===== src/rtl/simple_axi_to_axi_read.sv =====
// Simple-bus read request (byte address + byte length) to AXI4 INCR read bursts.
// Bursts are capped at 256 beats, never cross a 4KB boundary, and return data is passed straight through.
module simple_axi_to_axi_read #(
  parameter int AXI_ADDR_W = 32,
  parameter int AXI_DATA_W = 32,
  parameter int AXI_LEN_W  = 8,
  parameter int AXI_ID_W   = 1,
  parameter int LEN_W      = 20
) (
  input  logic                  clk_i,
  input  logic                  rst_i,
  input  logic                  m_rvalid_i,
  output logic                  m_rready_o,
  input  logic [AXI_ADDR_W-1:0] m_raddr_i,
  input  logic [LEN_W-1:0]      m_rlen_i,
  output logic [AXI_DATA_W-1:0] m_rdata_o,
  output logic                  m_rdata_valid_o,
  input  logic                  m_rdata_ready_i,
  output logic                  m_rlast_o,
  output logic                  m_rerror_o,
  output logic [AXI_ID_W-1:0]   axi_arid_o,
  output logic [AXI_ADDR_W-1:0] axi_araddr_o,
  output logic [AXI_LEN_W-1:0]  axi_arlen_o,
  output logic [2:0]            axi_arsize_o,
  output logic [1:0]            axi_arburst_o,
  output logic [1:0]            axi_arlock_o,
  output logic [3:0]            axi_arcache_o,
  output logic [2:0]            axi_arprot_o,
  output logic [3:0]            axi_arqos_o,
  output logic                  axi_arvalid_o,
  input  logic                  axi_arready_i,
  input  logic [AXI_ID_W-1:0]   axi_rid_i,
  input  logic [AXI_DATA_W-1:0] axi_rdata_i,
  input  logic [1:0]            axi_rresp_i,
  input  logic                  axi_rlast_i,
  input  logic                  axi_rvalid_i,
  output logic                  axi_rready_o
);

  typedef enum logic [2:0] {
    S_IDLE = 3'd0,
    S_CALC = 3'd1,
    S_ADDR = 3'd2,
    S_DATA = 3'd3,
    S_GAP  = 3'd4
  } state_t;

  state_t                state_q, state_d;
  logic [AXI_ADDR_W-1:0] addr_q, addr_d;
  logic [LEN_W-1:0]      remaining_q, remaining_d;
  logic [AXI_LEN_W-1:0]  arlen_q, arlen_d;
  logic [LEN_W-1:0]      bytes_q, bytes_d;
  logic                  final_burst_q, final_burst_d;
  logic                  arvalid_q, arvalid_d;
  logic                  m_rready_q, m_rready_d;
  logic                  rerror_q, rerror_d;

  logic                  in_data_s;
  logic                  beat_fire_s;
  logic [LEN_W:0]        words_s;
  logic [12:0]           room_s;
  logic [LEN_W:0]        beats_s;
  logic [LEN_W:0]        beat_bytes_s;
  logic                  unused_ok_s;

  // Responses are routed by the interconnect; the returned ID carries no information here.
  assign unused_ok_s = ^axi_rid_i;

  assign axi_arid_o    = {AXI_ID_W{1'b0}};
  assign axi_arsize_o  = 3'b010;
  assign axi_arburst_o = 2'b01;
  assign axi_arlock_o  = 2'b00;
  assign axi_arcache_o = 4'b0000;
  assign axi_arprot_o  = 3'b000;
  assign axi_arqos_o   = 4'b0000;
  assign axi_araddr_o  = addr_q;
  assign axi_arlen_o   = arlen_q;
  assign axi_arvalid_o = arvalid_q;
  assign m_rready_o    = m_rready_q;
  assign m_rerror_o    = rerror_q;

  // R channel is a zero-latency pass-through, only open while a burst is being drained.
  assign in_data_s       = (state_q == S_DATA);
  assign axi_rready_o    = in_data_s & m_rdata_ready_i;
  assign m_rdata_valid_o = in_data_s & axi_rvalid_i;
  assign m_rdata_o       = axi_rdata_i;
  assign m_rlast_o       = in_data_s & axi_rvalid_i & axi_rlast_i & final_burst_q;
  assign beat_fire_s     = in_data_s & axi_rvalid_i & m_rdata_ready_i;

  assign words_s      = ({1'b0, remaining_q} + (LEN_W+1)'(2'd3)) >> 2;
  assign room_s       = (13'd4096 - {1'b0, addr_q[11:0]}) >> 2;
  assign beat_bytes_s = beats_s << 2;

  // Burst size: smallest of words left, the 256-beat cap and the words left in this 4KB page.
  always_comb begin
    beats_s = (LEN_W+1)'(9'd256);
    if (words_s < beats_s) begin
      beats_s = words_s;
    end else begin
      beats_s = beats_s;
    end
    if ((LEN_W+1)'(room_s) < beats_s) begin
      beats_s = (LEN_W+1)'(room_s);
    end else begin
      beats_s = beats_s;
    end
  end

  // Next-state and register-update logic for the request/burst sequencer.
  always_comb begin
    state_d       = state_q;
    addr_d        = addr_q;
    remaining_d   = remaining_q;
    arlen_d       = arlen_q;
    bytes_d       = bytes_q;
    final_burst_d = final_burst_q;
    arvalid_d     = arvalid_q;
    m_rready_d    = 1'b0;
    rerror_d      = rerror_q;
    case (state_q)
      S_IDLE: begin
        // m_rready_q guards against re-latching a zero-length request still held for one cycle.
        if (m_rvalid_i && !m_rready_q) begin
          m_rready_d  = 1'b1;
          addr_d      = m_raddr_i & ~AXI_ADDR_W'(2'b11);
          remaining_d = m_rlen_i;
          rerror_d    = 1'b0;
          if (m_rlen_i == {LEN_W{1'b0}}) begin
            state_d = S_IDLE;
          end else begin
            state_d = S_CALC;
          end
        end else begin
          state_d = S_IDLE;
        end
      end
      S_CALC: begin
        arlen_d = AXI_LEN_W'(beats_s - (LEN_W+1)'(1'b1));
        if (beat_bytes_s < {1'b0, remaining_q}) begin
          bytes_d = LEN_W'(beat_bytes_s);
        end else begin
          bytes_d = remaining_q;
        end
        final_burst_d = (beat_bytes_s >= {1'b0, remaining_q});
        arvalid_d     = 1'b1;
        state_d       = S_ADDR;
      end
      S_ADDR: begin
        if (axi_arready_i) begin
          arvalid_d   = 1'b0;
          addr_d      = addr_q + ((AXI_ADDR_W'(arlen_q) + AXI_ADDR_W'(1'b1)) << 2'd2);
          remaining_d = remaining_q - bytes_q;
          state_d     = S_DATA;
        end else begin
          state_d = S_ADDR;
        end
      end
      S_DATA: begin
        if (beat_fire_s) begin
          if (axi_rresp_i != 2'b00) begin
            rerror_d = 1'b1;
          end else begin
            rerror_d = rerror_q;
          end
          if (axi_rlast_i) begin
            state_d = S_GAP;
          end else begin
            state_d = S_DATA;
          end
        end else begin
          state_d = S_DATA;
        end
      end
      S_GAP: begin
        if (remaining_q == {LEN_W{1'b0}}) begin
          state_d = S_IDLE;
        end else begin
          state_d = S_CALC;
        end
      end
      default: begin
        state_d   = S_IDLE;
        arvalid_d = 1'b0;
      end
    endcase
  end

  // State and datapath registers.
  always_ff @(posedge clk_i or posedge rst_i) begin
    if (rst_i) begin
      state_q       <= S_IDLE;
      addr_q        <= {AXI_ADDR_W{1'b0}};
      remaining_q   <= {LEN_W{1'b0}};
      arlen_q       <= {AXI_LEN_W{1'b0}};
      bytes_q       <= {LEN_W{1'b0}};
      final_burst_q <= 1'b0;
      arvalid_q     <= 1'b0;
      m_rready_q    <= 1'b0;
      rerror_q      <= 1'b0;
    end else begin
      state_q       <= state_d;
      addr_q        <= addr_d;
      remaining_q   <= remaining_d;
      arlen_q       <= arlen_d;
      bytes_q       <= bytes_d;
      final_burst_q <= final_burst_d;
      arvalid_q     <= arvalid_d;
      m_rready_q    <= m_rready_d;
      rerror_q      <= rerror_d;
    end
  end

endmodule


===== config.mk =====
export PLATFORM = asap7
export DESIGN_NAME = simple_axi_to_axi_read
export DESIGN_NICKNAME = d
export VERILOG_FILES = /design/src/rtl/simple_axi_to_axi_read.sv
export SDC_FILE = /design/constraint.sdc
export NUM_CORES = 1
export LEC_CHECK = 0
export ABC_CLOCK_PERIOD_IN_PS = 692
export BUFFER_PORTS_ARGS = -buffer_cell BUFx2_ASAP7_75t_R
export CAP_MARGIN = 10
export CELL_PAD_IN_SITES_DETAIL_PLACEMENT = 0
export CELL_PAD_IN_SITES_GLOBAL_PLACEMENT = 1
export CORE_AREA = 1 1 27.7 17.3
export CORNER = BC
export DETAILED_ROUTE_END_ITERATION = 8
export DIE_AREA = 0 0 28.7 18.3
export GPL_TIMING_DRIVEN = 0
export PLACE_DENSITY_LB_ADDON = 0.1
export SLEW_MARGIN = 0
export SYNTH_ARGS = -nofsm -noshare
export SYNTH_HDL_FRONTEND = slang
export SYNTH_SLANG_ARGS = --single-unit

===== constraint.sdc =====
# times in ps, capacitances in fF
create_clock -name clk_i -period 692 [get_ports clk_i]
set_input_delay 34.6 -clock clk_i [delete_from_list [all_inputs] [get_ports clk_i]]
set_output_delay 34.6 -clock clk_i [all_outputs]
set_load 5 [all_outputs]

===== asap7_excerpts/config.mk =====
# Some lines of asap7/config.mk
# The design's config.mk overrides what is set with ?=.
export DONT_USE_CELLS          = *x1p*_ASAP7* *xp*_ASAP7*
export DONT_USE_CELLS          += SDF* ICG*
export IO_PLACER_H             ?= M4
export IO_PLACER_V             ?= M5
export PLACE_DENSITY ?= 0.60
export MIN_ROUTING_LAYER       ?= M2
export MIN_CLK_ROUTING_LAYER   ?= M4
export MAX_ROUTING_LAYER       ?= M7

===== asap7_excerpts/tech.lef =====
# Some lines of asap7/lef/asap7_tech_1x_201209.lef
LAYER M2
  TYPE ROUTING ;
  DIRECTION HORIZONTAL ;
  WIDTH 0.018 ;
  PITCH 0.045 0.036 ;
END M2
LAYER M3
  TYPE ROUTING ;
  DIRECTION VERTICAL ;
  PITCH 0.036 ;
  WIDTH 0.018 ;
END M3
LAYER M4
  TYPE ROUTING ;
  DIRECTION HORIZONTAL ;
  PITCH 0.048 ;
  WIDTH 0.024 ;
END M4
LAYER M5
  TYPE ROUTING ;
  DIRECTION VERTICAL ;
  PITCH 0.048 ;
  WIDTH 0.024 ;
END M5
LAYER M6
  TYPE ROUTING ;
  DIRECTION HORIZONTAL ;
  PITCH 0.064 ;
  WIDTH 0.032 ;
END M6
LAYER M7
  TYPE ROUTING ;
  DIRECTION VERTICAL ;
  PITCH 0.064 ;
  WIDTH 0.032 ;
  TYPE ROUTING ;
  DIRECTION VERTICAL ;
END M7
# Some lines of asap7/lef/asap7sc7p5t_28_R_1x_220121a.lef
SITE asap7sc7p5t
  CLASS CORE ;
  SIZE 0.054 BY 0.270 ;
END asap7sc7p5t

===== asap7_excerpts/setRC.tcl =====
# Some lines of asap7/setRC.tcl
# Resistance in kohm and capacitance in fF, per um of wire. Final timing uses extracted values instead.
set_layer_rc -layer M2 -resistance 4.62311E-02 -capacitance 1.84542E-01
set_layer_rc -layer M3 -resistance 3.63251E-02 -capacitance 1.53955E-01
set_layer_rc -layer M4 -resistance 2.03083E-02 -capacitance 1.89434E-01
set_layer_rc -layer M5 -resistance 1.93005E-02 -capacitance 1.71593E-01
set_layer_rc -layer M6 -resistance 1.18619E-02 -capacitance 1.76146E-01
set_layer_rc -layer M7 -resistance 1.25311E-02 -capacitance 1.47030E-01
set_wire_rc -signal -resistance 3.23151E-02 -capacitance 1.73323E-01
set_wire_rc -clock -resistance 5.13971E-02 -capacitance 1.44549E-01

===== asap7_excerpts/cells.lib =====
/* An excerpt, not the whole library; the values are those that the flow read. It holds, for a
   selection of cell families, the type with the most total area after synthesis (run 1). Some cells
   of the worst setup path after layout (run 1) are included. Some of that path's arcs have their
   delay table, with only the index points near the path's slews and loads. Where several tables fit
   an arc's edges, the slowest sets its delay; tables that set no delay on this path are left out.
   Units and nominal conditions, the same in each file, are given once. Other cells, attributes and
   tables are omitted. */
/* asap7/lib/NLDM/asap7sc7p5t_AO_RVT_FF_nldm_211120.lib.gz */
library (asap7sc7p5t_AO_RVT_FF_nldm_211120) {
  delay_model : table_lookup;
  capacitive_load_unit (1,ff);
  leakage_power_unit : "1pW";
  time_unit : "1ps";
  voltage_unit : "1V";
  nom_temperature : 0;
  nom_voltage : 0.77;
  operating_conditions (PVT_0P77V_0C) {
    process : 1;
    temperature : 0;
    voltage : 0.77;
  }
  cell (AO21x1_ASAP7_75t_R) {
    area : 0.08748;
    leakage_power () {
      value : 82.0151;
    }
    pin (Y) {
      direction : output;
      function : "(A1 * A2) + (B)";
    }
    pin (A1) {
      direction : input;
      capacitance : 0.620008;
      rise_capacitance : 0.620008;
      fall_capacitance : 0.611597;
    }
    pin (A2) {
      direction : input;
      capacitance : 0.634173;
      rise_capacitance : 0.634173;
      fall_capacitance : 0.634001;
    }
    pin (B) {
      direction : input;
      capacitance : 0.634463;
      rise_capacitance : 0.626818;
      fall_capacitance : 0.634463;
    }
  }
}
/* asap7/lib/NLDM/asap7sc7p5t_INVBUF_RVT_FF_nldm_220122.lib.gz */
library (asap7sc7p5t_INVBUF_RVT_FF_nldm_211120) {
  lu_table_template (delay_template_7x7_x1) {
    variable_1 : input_net_transition;
    variable_2 : total_output_net_capacitance;
  }
  cell (BUFx2_ASAP7_75t_R) {
    area : 0.0729;
    leakage_power () {
      value : 86.9786;
    }
    pin (Y) {
      direction : output;
      function : "A";
    }
    pin (A) {
      direction : input;
      capacitance : 0.577042;
      rise_capacitance : 0.577042;
      fall_capacitance : 0.576706;
    }
  }
  cell (INVx1_ASAP7_75t_R) {
    area : 0.04374;
    pin (Y) {
      direction : output;
      function : "!A";
      timing () {
        related_pin : "A";
        timing_sense : negative_unate;
        timing_type : combinational;
        cell_rise (delay_template_7x7_x1) {
          index_1 ("20, 40");
          index_2 ("1.44, 2.88, 5.76");
          values ( \
            "11.5546, 16.0743, 23.6779", \
            "15.3862, 21.4407, 30.6086" \
          );
        }
      }
    }
    pin (A) {
      direction : input;
      capacitance : 0.683716;
      rise_capacitance : 0.683678;
      fall_capacitance : 0.683716;
    }
  }
}
/* asap7/lib/NLDM/asap7sc7p5t_OA_RVT_FF_nldm_211120.lib.gz */
library (asap7sc7p5t_OA_RVT_FF_nldm_211120) {
  cell (OAI21x1_ASAP7_75t_R) {
    area : 0.11664;
    leakage_power () {
      value : 91.5746;
    }
    pin (Y) {
      direction : output;
      function : "(!A1 * !A2) + (!B)";
    }
    pin (A1) {
      direction : input;
      capacitance : 1.23921;
      rise_capacitance : 1.23921;
      fall_capacitance : 1.22492;
    }
    pin (A2) {
      direction : input;
      capacitance : 1.07892;
      rise_capacitance : 1.07761;
      fall_capacitance : 1.07892;
    }
    pin (B) {
      direction : input;
      capacitance : 1.37889;
      rise_capacitance : 1.37827;
      fall_capacitance : 1.37889;
    }
  }
}
/* asap7/lib/NLDM/asap7sc7p5t_SIMPLE_RVT_FF_nldm_211120.lib.gz */
library (asap7sc7p5t_SIMPLE_RVT_FF_nldm_250407) {
  lu_table_template (delay_template_7x7) {
    variable_1 : input_net_transition;
    variable_2 : total_output_net_capacitance;
  }
  cell (AND2x2_ASAP7_75t_R) {
    area : 0.08748;
    pin (Y) {
      direction : output;
      function : "(A * B)";
      timing () {
        related_pin : "A";
        timing_sense : positive_unate;
        timing_type : combinational;
        cell_fall (delay_template_7x7) {
          index_1 ("10, 20");
          index_2 ("1.44, 2.88");
          values ( \
            "16.4898, 18.7461", \
            "19.8157, 22.0731" \
          );
        }
      }
    }
    pin (A) {
      direction : input;
      capacitance : 0.565527;
      rise_capacitance : 0.565527;
      fall_capacitance : 0.554236;
    }
    pin (B) {
      direction : input;
      capacitance : 0.577011;
      rise_capacitance : 0.576139;
      fall_capacitance : 0.577011;
    }
  }
  cell (FAx1_ASAP7_75t_R) {
    area : 0.20412;
    pin (CON) {
      direction : output;
      function : "(!A * !B) + (!A * !CI) + (!B * !CI)";
      timing () {
        related_pin : "CI";
        timing_sense : negative_unate;
        timing_type : combinational;
        when : "(A * !B)";
        cell_fall (delay_template_7x7) {
          index_1 ("5, 10");
          index_2 ("1.44, 2.88");
          values ( \
            "14.0294, 19.9788", \
            "15.5025, 21.48" \
          );
        }
      }
    }
    pin (SN) {
      direction : output;
      function : "(A * B * !CI) + (A * !B * CI) + (!A * B * CI) + (!A * !B * !CI)";
    }
    pin (A) {
      direction : input;
      capacitance : 2.04328;
      rise_capacitance : 2.04328;
      fall_capacitance : 2.0414;
    }
    pin (B) {
      direction : input;
      capacitance : 2.24198;
      rise_capacitance : 2.23871;
      fall_capacitance : 2.24198;
    }
    pin (CI) {
      direction : input;
      capacitance : 1.65129;
      rise_capacitance : 1.64904;
      fall_capacitance : 1.65129;
    }
  }
  cell (OR2x2_ASAP7_75t_R) {
    area : 0.08748;
    pin (Y) {
      direction : output;
      function : "(A) + (B)";
      timing () {
        related_pin : "B";
        timing_sense : positive_unate;
        timing_type : combinational;
        cell_fall (delay_template_7x7) {
          index_1 ("10, 20, 40");
          index_2 ("1.44, 2.88, 5.76");
          values ( \
            "17.7157, 20.1673, 24.2669", \
            "20.7449, 23.1828, 27.2918", \
            "25.3558, 27.8826, 32.067" \
          );
        }
      }
    }
    pin (A) {
      direction : input;
      capacitance : 0.574119;
      rise_capacitance : 0.561511;
      fall_capacitance : 0.574119;
    }
    pin (B) {
      direction : input;
      capacitance : 0.572042;
      rise_capacitance : 0.572042;
      fall_capacitance : 0.571471;
    }
  }
  cell (XNOR2x2_ASAP7_75t_R) {
    area : 0.16038;
    cell_leakage_power : 154.365;
    leakage_power () {
      value : 154.365;
    }
    pin (Y) {
      direction : output;
      function : "(A * B) + (!A * !B)";
    }
    pin (A) {
      direction : input;
      capacitance : 1.08224;
      rise_capacitance : 1.07583;
      fall_capacitance : 1.08224;
    }
    pin (B) {
      direction : input;
      capacitance : 1.01434;
      rise_capacitance : 1.01434;
      fall_capacitance : 0.918217;
    }
  }
}
/* asap7/lib/NLDM/asap7sc7p5t_SEQ_RVT_FF_nldm_220123.lib */
library (asap7sc7p5t_SEQ_RVT_FF_nldm_220123) {
  cell (DFFASRHQNx1_ASAP7_75t_R) {
    area : 0.37908;
    leakage_power () {
      value : 190.671;
    }
    pin (QN) {
      direction : output;
      function : "IQN";
    }
    pin (CLK) {
      direction : input;
      capacitance : 0.503152;
      rise_capacitance : 0.503152;
      fall_capacitance : 0.502958;
    }
    pin (D) {
      direction : input;
      capacitance : 0.623429;
      rise_capacitance : 0.623429;
      fall_capacitance : 0.620511;
    }
    pin (RESETN) {
      direction : input;
      capacitance : 0.802909;
      rise_capacitance : 0.802909;
      fall_capacitance : 0.800303;
    }
    pin (SETN) {
      direction : input;
      capacitance : 1.16446;
      rise_capacitance : 1.16211;
      fall_capacitance : 1.16446;
    }
    ff (IQN,IQNN) {
      clear : "!SETN";
      clocked_on : "CLK";
      next_state : "!D";
      preset : "!RESETN";
    }
  }
}

; ---- Word level (Yosys, flattened, before mapping)
; Index checks and enable logic that the tools add are counted.
[totals]
register_bits = 87
latch_bits = 0
ram_bits = 0
romBits = 0
inputBits = 94
out_inout_bits = 97
elab_cells = 69
n_memories = 0
[op_classes]
n_addsub = 6
mul = 0
div = 0
magnitude_cmp = 4
eq_ne = 8
shift = 0
n_mux = 24
n_bitwise = 6
n_reduce_logical = 12
[op_table]
columns = operator, n
row1 = two-way mux 32 bit, 2
row2 = one-hot mux 32 bit (2 select lines), 1
row3 = two-way mux 20 bit, 3
row4 = zero test 20 bit, 2
row5 = one-hot mux 20 bit (2 select lines), 1
row6 = two-way mux 19 bit, 2
row7 = adder 32 x 11 -> 32 bit, 1
row8 = "adder 20 x 2 -> 21 bit, second input constant", 1
row9 = greater-or-equal comparator 21 x 20 -> 1 bit, 1
row10 = less-than comparator 21 x 20 -> 1 bit, 1
row11 = subtractor 20 bit, 1
row12 = less-than comparator 11 x 19 -> 1 bit, 1
row13 = "less-than comparator 19 x 9 -> 1 bit, second input constant", 1
row14 = one-hot mux 3 bit (5 select lines), 1
row15 = "subtractor 13 x 12 -> 13 bit, first input constant", 1
row16 = "adder 8 x 1 -> 9 bit, second input constant", 1
row17 = two-way mux 1 bit, 9
row18 = two-way mux 3 bit, 3
row19 = "subtractor 8 x 1 -> 8 bit, second input constant", 1
row20 = "== test 3 x 2 -> 1 bit, second input constant", 2
row21 = nonzero test 2 bit, 3
row22 = bitwise AND 1 bit, 5
row23 = "inequality test 2 x 1 -> 1 bit, second input constant", 2
row24 = "inequality test 2 bit, second input constant", 2
row25 = 12 further kinds, 12

; ---- Logic depth before layout (Yosys ltp)
; Gate-level depths: netlist (run 1).
[depth]
word_depth = 7
depth_mapped = 27
mapped_depth_nobuf = 26

; ---- Worst setup path before layout (run 1)
; OpenSTA, ideal clock, no wires.
[synth_timing]
path_type = register to register
startpoint = register addr_q[2] (netlist: axi_araddr_o[2])
endpoint = register addr_q[30] (netlist: axi_araddr_o[30])
setup_time_ps = 5.2
arrival_ps = 639.8
required_ps = 686.8
path_slack_ps = 47.0
path_stages_with_launch = 27
path_buffers = 1
period_less_slack_ps = 645.0
cell_sequence = DFFASRHQNx1 BUFx2 INVx1 AND2x2 FAx1 OR3x1 AND2x2 MAJx2 MAJx2 MAJx2 MAJx2 MAJx2 FAx1 INVx1 OR3x1 OR3x1 OR3x1 OR3x1 OR3x1 OR4x1 OR3x1 OR3x1 OR2x2 OR3x1 OR2x2 OA21x2 OA21x2
[synth_between]
elab_chain_cells = 3
[synth_rtl]
columns = element, line_no
row1 = "start, declared", 49  ; logic [AXI_ADDR_W-1:0] addr_q, addr_d;
row2 = "start signal, assigned", 192  ; addr_q <= {AXI_ADDR_W{1'b0}};
row3 = "start signal, assigned", 202  ; addr_q <= addr_d;
row4 = adder 32 x 11 -> 32 bit, 151  ; addr_d = addr_q + ((AXI_ADDR_W'(arlen_q) + AXI_ADDR_W'(1'b1)) << 2'd2);
row5 = two-way mux 32 bit, 149  ; if (axi_arready_i) begin
row6 = one-hot mux 32 bit (2 select lines), 120  ; case (state_q)
; No other way between the ends. The select of a mux whose other input is x is not followed.
; A chain may end at the register's enable or synchronous reset.

; ---- Final worst setup path (run 1)
; Ends and elaborated chain as after synthesis.

; ---- The excerpt's cells in the synthesized netlist (run 1)
[synth_cell_usage]
columns = cell, n, total_area_um2
row1 = DFFASRHQNx1, 76, 28.810
row2 = AO21x1, 90, 7.873
row3 = BUFx2, 89, 6.488
row4 = XNOR2x2, 38, 6.094
row5 = OAI21x1, 47, 5.482
row6 = AND2x2, 49, 4.287
row7 = INVx1, 93, 4.068
row8 = OR2x2, 14, 1.225
row9 = FAx1, 5, 1.021
row10 = other types (41), 312, 35.954
row11 = total, 813, 101.302

; ---- Slew, load and delay along the final worst setup path (run 1)
; With extracted wires. A load is pins plus wire; the timer also models wire resistance, so a delay can differ from the table's value at that load.
[layout_launch]
path_type = register to register
launch_clock_arrival_ps = 43.7
[layout_arcs]
columns = cell, pins, edge_in_out, wire_delay_in_ps, input_transition_ps, load_cap_fF, cell_delay_ps, out_arrival_ps
row1 = DFFASRHQNx1, CLK to QN, rise to fall, 0.0, 13.3, 0.62, 38.5, 82.1
row2 = BUFx2, A to Y, fall to fall, 0.0, 13.5, 8.01, 24.0, 106.2
row3 = INVx1, A to Y, fall to rise, 1.6, 25.1, 2.46, 15.9, 123.7
row4 = AND2x2, B to Y, rise to rise, 0.1, 20.7, 1.68, 19.2, 143.0
row5 = FAx1, CI to CON, rise to fall, 0.1, 9.8, 2.25, 18.7, 161.8
row6 = OR3x1, C to Y, fall to fall, 0.1, 31.6, 2.35, 29.0, 190.9
row7 = AND2x2, A to Y, fall to fall, 0.3, 17.5, 1.12, 18.5, 209.6
row8 = MAJx2, C to Y, fall to fall, 0.0, 6.6, 2.17, 21.1, 230.8
row9 = MAJx2, C to Y, fall to fall, 0.2, 11.1, 1.23, 20.7, 251.6
row10 = MAJx2, C to Y, fall to fall, 0.1, 8.5, 2.70, 22.5, 274.3
row11 = MAJx2, B to Y, fall to fall, 0.3, 12.3, 1.33, 22.4, 296.9
row12 = MAJx2, C to Y, fall to fall, 0.1, 8.7, 1.99, 21.3, 318.4
row13 = [... 3 more ...], -, -, -, -, -, -, -
row14 = OR3x1, B to Y, fall to fall, 0.6, 24.1, 2.92, 30.1, 421.7
row15 = OR3x2, C to Y, fall to fall, 0.3, 20.4, 4.23, 32.0, 454.0
row16 = OR3x2, C to Y, fall to fall, 0.5, 18.7, 4.44, 31.9, 486.4
row17 = OR3x2, C to Y, fall to fall, 0.8, 19.5, 4.50, 32.2, 519.3
row18 = OR4x1, D to Y, fall to fall, 0.7, 19.5, 2.60, 34.2, 554.2
row19 = OR3x2, C to Y, fall to fall, 0.4, 20.2, 4.61, 32.3, 586.9
row20 = OR3x1, C to Y, fall to fall, 1.1, 20.2, 1.57, 25.2, 613.3
row21 = OR2x2, B to Y, fall to fall, 0.1, 13.6, 5.17, 24.2, 637.6
row22 = OR3x1, C to Y, fall to fall, 0.6, 18.3, 1.69, 25.3, 663.4
row23 = OR2x2, B to Y, fall to fall, 0.2, 14.3, 2.01, 19.9, 683.5
row24 = OA21x2, B to Y, fall to fall, 0.1, 10.1, 0.67, 13.1, 696.7
row25 = OA21x2, A2 to Y, fall to fall, 0.0, 7.2, 0.73, 16.3, 713.0
[layout_path_end]
arrival_ps = 713.1
required_ps = 731.2
path_slack_ps = 18.2

==> results.md, run 1 <==
* Status: completed
* First-pass GRT wire length at 4.86 mm
* Via Count at 8,801
* Die Ht at 18.3 um
* Number of global-route vias before repair at 7,687
* # IOs at 191
* Final wirelength at 3.44 mm
* CTS Root Cell: BUFx8
* Finished Layout Cells at 1,215
* Largest area contributor in the netlist: DFFASRHQNx1
* Clock Latency Late Sink at 44 ps
* Largest net degree at the start of global routing at 38
* CP startpoint kind: register
* Worst Reg2Reg Path Length in Cells at 26
* Async SR Flop Fraction at 100%
* Clock buffer count from CTS at 9
* Max Buffers Root-to-Sink at 2
* Initial Util at 23.5%
* Critical Path RT at 731 ps
* Layout cell share with drive strength beyond 1 at 43.8%
* Final core occ at 28.5%
* CTS tree: built
* DP Cell Count at 1,195
* DRT iter0 DRCs at 199
* M2 wire length at 1.73 mm
* N_diodes at 0
* # setup viols final at 0
* VDD IR-drop max at 4.06 mV
* Antenna viol nets, final at 0
* CP max FO at 9
* Layout fillers at 2,177
* CP Capture Type: register
* Number of synthesized register bits at 76
* Slew @ Worst Pin at 99.2 ps
* Min Tclk post-route at 674 ps
* Avg Inst Size Synth at 0.125 um2
* DR vias/cell at 7.24
* NumNets Final at 1,158
* Final period util at 97.4%
* Setup WS pre-CTS at 16.0 ps
* Top-area cell type share of the netlist area at 28.4%
* Port Buffers at 134
* Hpwl dp at 2.70 mm
* Max Cap Viol at 0
* Hold Path Depth at 3
* P_leak at 68.8 nW
* Dpl cell area at 120 um2
* Gate Count Post-Synth at 813
* Netlist cell types at 50
* Worst Clk Skew at 3.72 ps
* Final hold slack at 3.61 ps
* Area occupied by multi-input gates at 60.2 um2
* Warnings, synthesis at 1
* Drt pass-1 iters at 2
* DRC Markers at 0
* Register Area at 28.8 um2
* Max-slew headroom at 69.0%
* GP Congestion at 0.564
* Min-Delay Path Class: input port to register
* Rows at 60
* Most common cell in the netlist: INVx1
* Final setup TNS at 0 ps
* Crit path DAT at 713 ps
* Global Route Usage Sum at 7.72%
* WP depth at 26
* Core area at 431 um2
* Die area at 525 um2
* Setup ws final at 18.2 ps
* M4 wire length at 205 um
* Most used DFF post-synth: DFFASRHQNx1
* Commonest cells in the netlist: INVx1, AO21x1, BUFx2, DFFASRHQNx1, OR3x1
* Netlist Area Pre-Place at 101 um2
* Clock sinks at 76
* Fmax at 1480 MHz
* Synth area leaders: DFFASRHQNx1, AO21x1, BUFx2
* Top Metal Used: M5
* Sequential area share after synthesis at 28.4%
* Endpoints failing hold at 0
* H-tree Lvls at 3
* Worst Path Buf+Inv at 3
* RSZ-0062 raised after global routing: no
* Pwr dens at 15,200 mW/mm2
* Largest delay share family, worst path: simple AND/OR/NAND/NOR gates
* GRT overflow at 0
* Routed length per instance at 2.83 um
* Tot Pwr at 1.87 mW
* Die X at 28.7 um
* Layout Cell Area excl Fill at 123 um2
* CP peak stage delay at 38 ps
* CP Class: register to register
* Clock transition at path regs at 14 ps
* DR WL M3 at 1.38 mm
* Slowest cell on the critical path: DFFASRHQNx1
* Area grow syn2layout at 21.5%
* Max Slew Vio Count at 0
==> flip-flops by register name, summed over array words and instances (netlist names) <==
register and flops:
axi_araddr_o 30, remaining_q 20, bytes_q 11, axi_arlen_o 8, state_q 3, axi_arvalid_o 1
final_burst_q 1, m_rerror_o 1, m_rready_o 1
==> path summary, 6_finish.rpt <==
kind,from,end,slack (ps)
worst max-delay path,axi_araddr_o[2]$_DFFE_PP0P_,axi_araddr_o[30]$_DFFE_PP0P_,18
min in group asynchronous,rst_i,axi_araddr_o[17]$_DFFE_PP0P_,10
worst min-delay path,m_raddr_i[6],axi_araddr_o[6]$_DFFE_PP0P_,4
worst max register to register,axi_araddr_o[2]$_DFFE_PP0P_,axi_araddr_o[30]$_DFFE_PP0P_,18
max in group asynchronous,rst_i,bytes_q[3]$_DFFE_PP0P_,594
worst min register to register,m_rerror_o$_DFFE_PP0P_,m_rerror_o$_DFFE_PP0P_,38
==> layer usage <==
metal | up-vias | GRT usage, %
M1 | 3159 | -
M2 | 5034 | 21.4
M3 | 464 | 12.6
M4 | 144 | 2.18
M5 | 0 | 1.96
M6 | 0 | 0
M7 | - | 0
==> cell families (layout without fill, tap and decap cells) <==
group / Yosys count / after routing / share of synthesized area, %
compound gates: 275 / 275 / 31.2
simple gates: 196 / 196 / 17.7
buf+inv: 195 / 351 / 12.1
flops: 76 / 76 / 28.4
xor+xnor: 40 / 40 / 6.33
fa+ha+maj: 29 / 29 / 4.12
other cells: 2 / 97 / 0.0864
==> power by group <==
group	switching, mW	leakage [nW]	internal, mW	total (mW)
Combinational	0.737	57.8	0.616	1.35
Sequential	0.0893	8.94	0.276	0.365
Clock	0.0709	2.07	0.0806	0.151
Total	0.897	68.8	0.972	1.87
==> what timing repair did <==
action	in CTS	in global routing
resized for setup	0	4
hold endpoints to repair	13	0
setup buffers	0	1
hold buffers	3	0
setup endpoints to repair	0	2
==> cell usage in the layout, fill, tap and decap left out, drive strengths merged <==
| cell type | synthesis | layout |
|---|---|---|
| AO22 | 11 | 11 |
| AND4 | 8 | 8 |
| OA22 | 6 | 6 |
| OA221 | 1 | 1 |
| MAJ | 24 | 24 |
| NAND2 | 19 | 19 |
| AO221 | 3 | 3 |
| AOI22 | 29 | 29 |
| OA21 | 36 | 36 |
| NAND3 | 1 | 1 |
| AND5 | 3 | 3 |
| OR3 | 53 | 53 |
| AND3 | 23 | 23 |
| AOI221 | 1 | 1 |
| TIEHI | 1 | 78 |
| OAI21 | 47 | 47 |
| OR4 | 9 | 9 |
| AO222 | 2 | 2 |
| OA211 | 8 | 8 |
| INV | 93 | 97 |
| OR2 | 18 | 18 |
| AO211 | 2 | 2 |
| BUF | 102 | 254 |
| OR5 | 5 | 5 |
| TIELO | 1 | 19 |
| XNOR2 | 38 | 38 |
| NOR2 | 8 | 8 |
| OA31 | 1 | 1 |
| XOR2 | 2 | 2 |
| FA | 5 | 5 |
| AOI21 | 20 | 20 |
| AOI211 | 2 | 2 |
| AO32 | 5 | 5 |
| DFFASRHQN | 76 | 76 |
| AO21 | 91 | 91 |
| AO31 | 3 | 3 |
| AND2 | 49 | 49 |
| OAI22 | 7 | 7 |
==> final cells by class <==
class / count / share of cell area (%)
Sequential cell: 76 / 23.4
Buffer: 102 / 6.65
Timing Repair Buffer: 140 / 8.71
Tap cell: 151 / 3.58
Clock inverter: 4 / 0.296
Clock buffer: 12 / 1.67
Tie cell: 97 / 3.45
Inverter: 93 / 3.32
Multi-Input combinational cell: 540 / 48.9
==> tightest hold or removal path, stage by stage <==
cell and delay [ps]:
BUFx2 11, OAI21x1 8, AOI22x1 6
(Power assumes the default switching activity.)
==> run 2, diff against run 1 <==
--- a/config.mk
+++ b/config.mk
@@ -6,7 +6,7 @@
 export NUM_CORES = 1
 export LEC_CHECK = 0
 export ABC_CLOCK_PERIOD_IN_PS = 692
-export BUFFER_PORTS_ARGS = -buffer_cell BUFx2_ASAP7_75t_R
+export BUFFER_PORTS_ARGS = -buffer_cell BUFx3_ASAP7_75t_R
 export CAP_MARGIN = 10
 export CELL_PAD_IN_SITES_DETAIL_PLACEMENT = 0
 export CELL_PAD_IN_SITES_GLOBAL_PLACEMENT = 1
==> run 2 against run 1 <==
- first-iteration DRC count fell by 20%
- critical path depth did not move
- via count rose by 0.78%
- sequential power barely moved
- utilization rose by 0.54 points
- combinational power barely moved
- clock skew fell by 0.083 ps
- flip-flop and latch count did not move
- register-to-register slack barely moved
- power rose by 0.46%
==> results.md, run 2 (synthesized netlist as in run 1, its figures left out) <==
* Status: completed
* Die area at 525 um2
* Final core occ at 29.1%
* Post-CTS Setup Inserts at 0
* Hpwl dp at 2.69 mm
* Switching power at 895 uW
* Die Ht at 18.3 um
* DRC Markers at 0
* Commonest non-fill, non-tap cell in the layout: BUFx3
* Worst Clk Skew at 3.63 ps
* Layout fillers at 2,161
* Port Buffers at 134
* Final setup TNS at 0 ps
* # IOs at 191
* Fmax at 1480 MHz
* N_diodes at 0
* Seq pwr share at 19.4%
* H-tree Lvls at 3
* Drt pass-1 iters at 2
* Final wirelength at 3.42 mm
* Int Pwr at 983 uW
* CTS tree: built
* P_leak at 71.9 nW
* Clock Latency Late Sink at 45 ps
* Global Route Usage Sum at 7.78%
* Area grow syn2layout at 23.8%
* Largest net degree at the start of global routing at 38
* Finished Layout Cells at 1,223
* GP Congestion at 0.563
* Comb pwr share at 73.1%
* Max-slew headroom at 68.4%
* CTS Root Cell: BUFx8
* CP startpoint kind: register
* Layout cell share with drive strength beyond 1 at 44.2%
* Rows at 60
* Critical Path RT at 731 ps
* Initial Util at 23.5%
* Endpoints failing hold at 0
* Clock transition at path regs at 15 ps
* DRT iter0 DRCs at 160
* VDD IR-drop max at 3.23 mV
* Slew @ Worst Pin at 101 ps
* Setup ws final at 17.3 ps
* Die X at 28.7 um
* Routed length per instance at 2.80 um
* Clock sinks at 76
* Core area at 431 um2
* Max Slew Vio Count at 0
* Min-Delay Path Class: input port to register
* Number of global-route vias before repair at 7,811
* Min Tclk post-route at 675 ps
* CP Capture Type: register
* Crit path DAT at 714 ps
* Via Count at 8,870
* # setup viols final at 0
* DP Cell Count at 1,195
* Most frequent cells in the layout: BUFx3, BUFx2, INVx1
* Max reg flops at 30
* Final period util at 97.5%
* Clock buffer count from CTS at 9
* GRT overflow at 0
* NumNets Final at 1,167
* Clock power share at 7.5%
* Max Buffers Root-to-Sink at 2
* CP Class: register to register
* Antenna viol nets, final at 0
* Max Cap Viol at 0
* Switching share of power at 47.6%
* DR vias/cell at 7.25
* Pwr dens at 15,000 mW/mm2
* Setup WS pre-CTS at 16.0 ps
* CP max FO at 9
* First-pass GRT wire length at 4.93 mm
* RSZ-0062 raised after global routing: no
[run 2: metrics by stage]
step / hold slack [ps] / instance area, um2 / total power, mW
after global placement: 38.2 / 122 / 1.75
after detailed placement: 38.2 / 122 / 1.74
after global routing: 1.39 / 125 / 1.96
final: 3.44 / 125 / 1.88
after CTS: 0.466 / 125 / 1.89
after floorplan: 36.3 / 105 / 1.48
[run 2: worst max-delay path, cell delays in order (launching register included)]
cell and delay (ps):
DFFASRHQNx1 38, BUFx2 24, INVx1 16, AND2x2 19, FAx1 18, OR3x1 29
AND2x2 18, MAJx2 21, MAJx2 21, MAJx2 22, MAJx2 22, MAJx2 21
FAx1 25, INVx1 17, OR3x1 31, OR3x1 31, OR3x2 32, OR3x2 32
OR3x2 32, OR4x1 33, OR3x2 32, OR3x1 25, OR2x2 24, OR3x1 25
OR2x2 20, OA21x2 13, OA21x2 16
[run 2: area by class of cell]
type | count | area, um2 | area share, %
Timing Repair Buffer | 149 | 13.3 | 10.6
Multi-Input combinational cell | 540 | 60.2 | 48.0
Clock inverter | 5 | 0.423 | 0.337
Tap cell | 151 | 4.40 | 3.51
Inverter | 93 | 4.08 | 3.26
Clock buffer | 10 | 1.75 | 1.40
Sequential cell | 76 | 28.8 | 23.0
Buffer | 102 | 8.18 | 6.52
Tie cell | 97 | 4.24 | 3.38
[run 2: path summary, 6_finish.rpt]
check	startpoint	end	slack, ps	cells after the start
min in group asynchronous	rst_i	axi_araddr_o[17]$_DFFE_PP0P_	9	3
max in group asynchronous	rst_i	bytes_q[5]$_DFFE_PP0P_	591	5
hold / removal	m_rlen_i[6]	remaining_q[6]$_DFFE_PP0P_	3	3
setup reg to reg	axi_araddr_o[2]$_DFFE_PP0P_	axi_araddr_o[30]$_DFFE_PP0P_	17	26
hold reg to reg	m_rerror_o$_DFFE_PP0P_	m_rerror_o$_DFFE_PP0P_	38	1
setup / recovery	axi_araddr_o[2]$_DFFE_PP0P_	axi_araddr_o[30]$_DFFE_PP0P_	17	26
[run 2: metal layers]
metal / routed length [um] / vias up / global-route usage (%)
M7: 0 / - / 0
M6: 0 / 0 / 0
M5: 121 / 0 / 1.99
M4: 214 / 144 / 2.19
M3: 1370 / 497 / 12.5
M2: 1720 / 5053 / 21.8
M1: - / 3176 / -
[run 2: timing repair]
item / CTS / global route
hold endpoints to repair: 23 / 0
resized for setup: 0 / 4
endpoints found under the setup margin: 0 / 2
hold buffers: 13 / 0
[run 2: power by group through the flow]
stage / clock [mW] / combinational (mW) / sequential [mW]
finish: 0.140 / 1.37 / 0.365
global route: 0.149 / 1.43 / 0.371
CTS: 0.144 / 1.38 / 0.365
detailed placement: 0 / 1.37 / 0.369
global placement: 0 / 1.38 / 0.371
floorplan: 0 / 1.12 / 0.358
==> run 3, diff against run 2 <==
--- a/config.mk
+++ b/config.mk
@@ -5,7 +5,7 @@
 export SDC_FILE = /design/constraint.sdc
 export NUM_CORES = 1
 export LEC_CHECK = 0
-export ABC_CLOCK_PERIOD_IN_PS = 692
+export ABC_CLOCK_PERIOD_IN_PS = 560
 export BUFFER_PORTS_ARGS = -buffer_cell BUFx3_ASAP7_75t_R
 export CAP_MARGIN = 10
 export CELL_PAD_IN_SITES_DETAIL_PLACEMENT = 0
==> constraint.sdc (replaced) <==
# times in ps, capacitances in fF
create_clock -name clk_i -period 560 [get_ports clk_i]
set_input_delay 28 -clock clk_i [delete_from_list [all_inputs] [get_ports clk_i]]
set_output_delay 28 -clock clk_i [all_outputs]
set_load 5 [all_outputs]
==> run 3 against run 2 <==
- the run now ends with negative setup slack unresolved
- clock skew fell by 0.19 ps
- non-clock buffer count rose by 36
- final cell count rose by 3.0%
- count of clock-buffer cells in the layout rose by 3
- global-route usage rose by 0.077 points
==> results.md, run 3 (synthesized netlist as in run 1, its figures left out) <==
* Final period util at 107%
* CP Capture Type: register
* Clock Latency Late Sink at 45 ps
* Critical Path RT at 600 ps
* P_leak at 76.0 nW
* Critical Path Start: axi_arlen_o[0]$_DFFE_PP0P_
* Clock sinks at 76
* CTS Root Cell: BUFx8
* Max Slew Vio Count at 0
* Layout Cell Area excl Fill at 129 um2
* Reg2Reg Setup Slack at -40 ps
* RSZ-0062 raised after global routing: yes
* Clock transition at path regs at 13 ps
* Finished Layout Cells at 1,260
* Crit path DAT at 640 ps
* Min Tclk post-route at 600 ps
* GRT overflow at 0
* Status: finished with violations
* Via Count at 8,874
* Die area at 525 um2
* Max-slew headroom at 68.5%
* FF-to-FF End: axi_araddr_o[30]$_DFFE_PP0P_
* Final wirelength at 3.46 mm
* CP max FO at 3
* DP Cell Count at 1,195
* Port Buffers at 134
* DR vias/cell at 7.04
* Initial Util at 23.5%
* Max reg flops at 30
* CTS tree: built
* First-pass GRT wire length at 4.98 mm
* Hpwl dp at 2.71 mm
* Worst Path Buf+Inv at 2
* WP depth at 25
* GP Congestion at 0.556
* Slew @ Worst Pin at 101 ps
* Max Cap Viol at 0
* Endpoints failing hold at 0
* Dpl cell area at 122 um2
* Min-Delay Path Class: input port to register
* Rows at 60
* CP startpoint kind: register
* H-tree Lvls at 3
* Drt pass-1 iters at 4
* Area grow syn2layout at 27.4%
* Tot Pwr at 2.39 mW
* Die X at 28.7 um
* DRT iter0 DRCs at 146
* Global Route Usage Sum at 7.86%
* VDD IR-drop max at 4.74 mV
* Failing checks: negative setup slack
* Final hold slack at 4.53 ps
* Die Ht at 18.3 um
* Setup ws final at -39.6 ps
* Commonest non-fill, non-tap cell in the layout: BUFx3
* Number of global-route vias before repair at 7,913
* CP Class: register to register
* Largest net degree at the start of global routing at 28
* Routed length per instance at 2.74 um
* DRC Markers at 0
* Antenna viol nets, final at 0
* # setup viols final at 6
* Crit path to: axi_araddr_o[30]$_DFFE_PP0P_
* Largest delay share family, worst path: simple AND/OR/NAND/NOR gates
* Most frequent cells in the layout: BUFx3, BUFx2, AO21x1
* # IOs at 191
* N_diodes at 0
* NumNets Final at 1,203
* Worst Clk Skew at 3.44 ps
* Worst Reg2Reg Path Length in Cells at 25
* Max Buffers Root-to-Sink at 2
* Fmax at 1670 MHz
* Reg2Reg Launch Point: axi_arlen_o[0]$_DFFE_PP0P_
* Pwr dens at 18,500 mW/mm2
* Clock buffer count from CTS at 9
* CP peak stage delay at 49 ps
* Slowest cell on the critical path: DFFASRHQNx1
* Core area at 431 um2
* Layout cell share with drive strength beyond 1 at 46.3%
==> run 3: cell count changes in the layout (fill, tap and decap cells not counted), sizes merged <==
| cell | previous run | this run |
|---|---|---|
| INV | 98 | 96 |
| BUF | 261 | 300 |
==> run 3: how the worst min path moves through the flow <==
stage,endpoint,from,depth (start not counted)
2_1_floorplan,m_rerror_o$_DFFE_PP0P_,axi_rresp_i[0],2
4_1_cts,axi_arvalid_o$_DFFE_PP0P_,axi_arready_i,3
6_report,axi_arvalid_o$_DFFE_PP0P_,axi_arready_i,3
3_3_place_gp,m_rerror_o$_DFFE_PP0P_,m_rerror_o$_DFFE_PP0P_,1
3_5_place_dp,m_rerror_o$_DFFE_PP0P_,m_rerror_o$_DFFE_PP0P_,1
5_1_grt,axi_arvalid_o$_DFFE_PP0P_,axi_arready_i,3
==> run 3: final cells by class <==
cell class / instances / area, um2
fill: 2193 / 302
multi-input combinational: 540 / 60.3
sequential: 76 / 28.8
timing repair buffer: 185 / 16.3
buffer: 102 / 8.25
tap: 151 / 4.40
tie: 97 / 4.24
inverter: 93 / 4.16
clock buffer: 13 / 2.33
clock inverter: 3 / 0.292
==> run 3: tightest hold or removal path, stage by stage <==
cell     delay (ps)
BUFx3            12
OAI21x1           6
AO32x1           13
==> run 3: per-stage QoR <==
stage                     worst slack [ps]  utilization [%]  TNS, ps
after floorplan                      -63.8                -     -180
after global placement                -111             28.2     -477
after detailed placement              -110             28.4     -459
after CTS                            -48.0             29.9     -160
after global routing                 -54.5             29.9     -213
final                                -39.6             29.9     -118
==> run 3: timing repair <==
action                                  in CTS  in global routing
pin swaps                                   19                 16
gates resized for setup                     10                  1
hold buffers                                29                  0
endpoints found under the setup margin       9                  7
endpoints found under the hold margin       31                  0
setup buffers                               16                  5
==> run 3: per-layer routing <==
layer	vias to the layer above	wire length (um)	GRT usage, %
M5	0	128	2.11
M7	-	0	0
M4	154	204	2.09
M2	5017	1760	22.1
M3	454	1370	12.7
M1	3249	-	-
M6	0	0	0
==> run 3: power by group <==
part | total, mW | internal [mW] | switching, mW | leakage [nW]
clock | 0.198 | 0.112 | 0.0858 | 2.28
sequential | 0.449 | 0.341 | 0.109 | 8.94
combinational | 1.74 | 0.815 | 0.923 | 64.8
total | 2.39 | 1.27 | 1.12 | 76.0
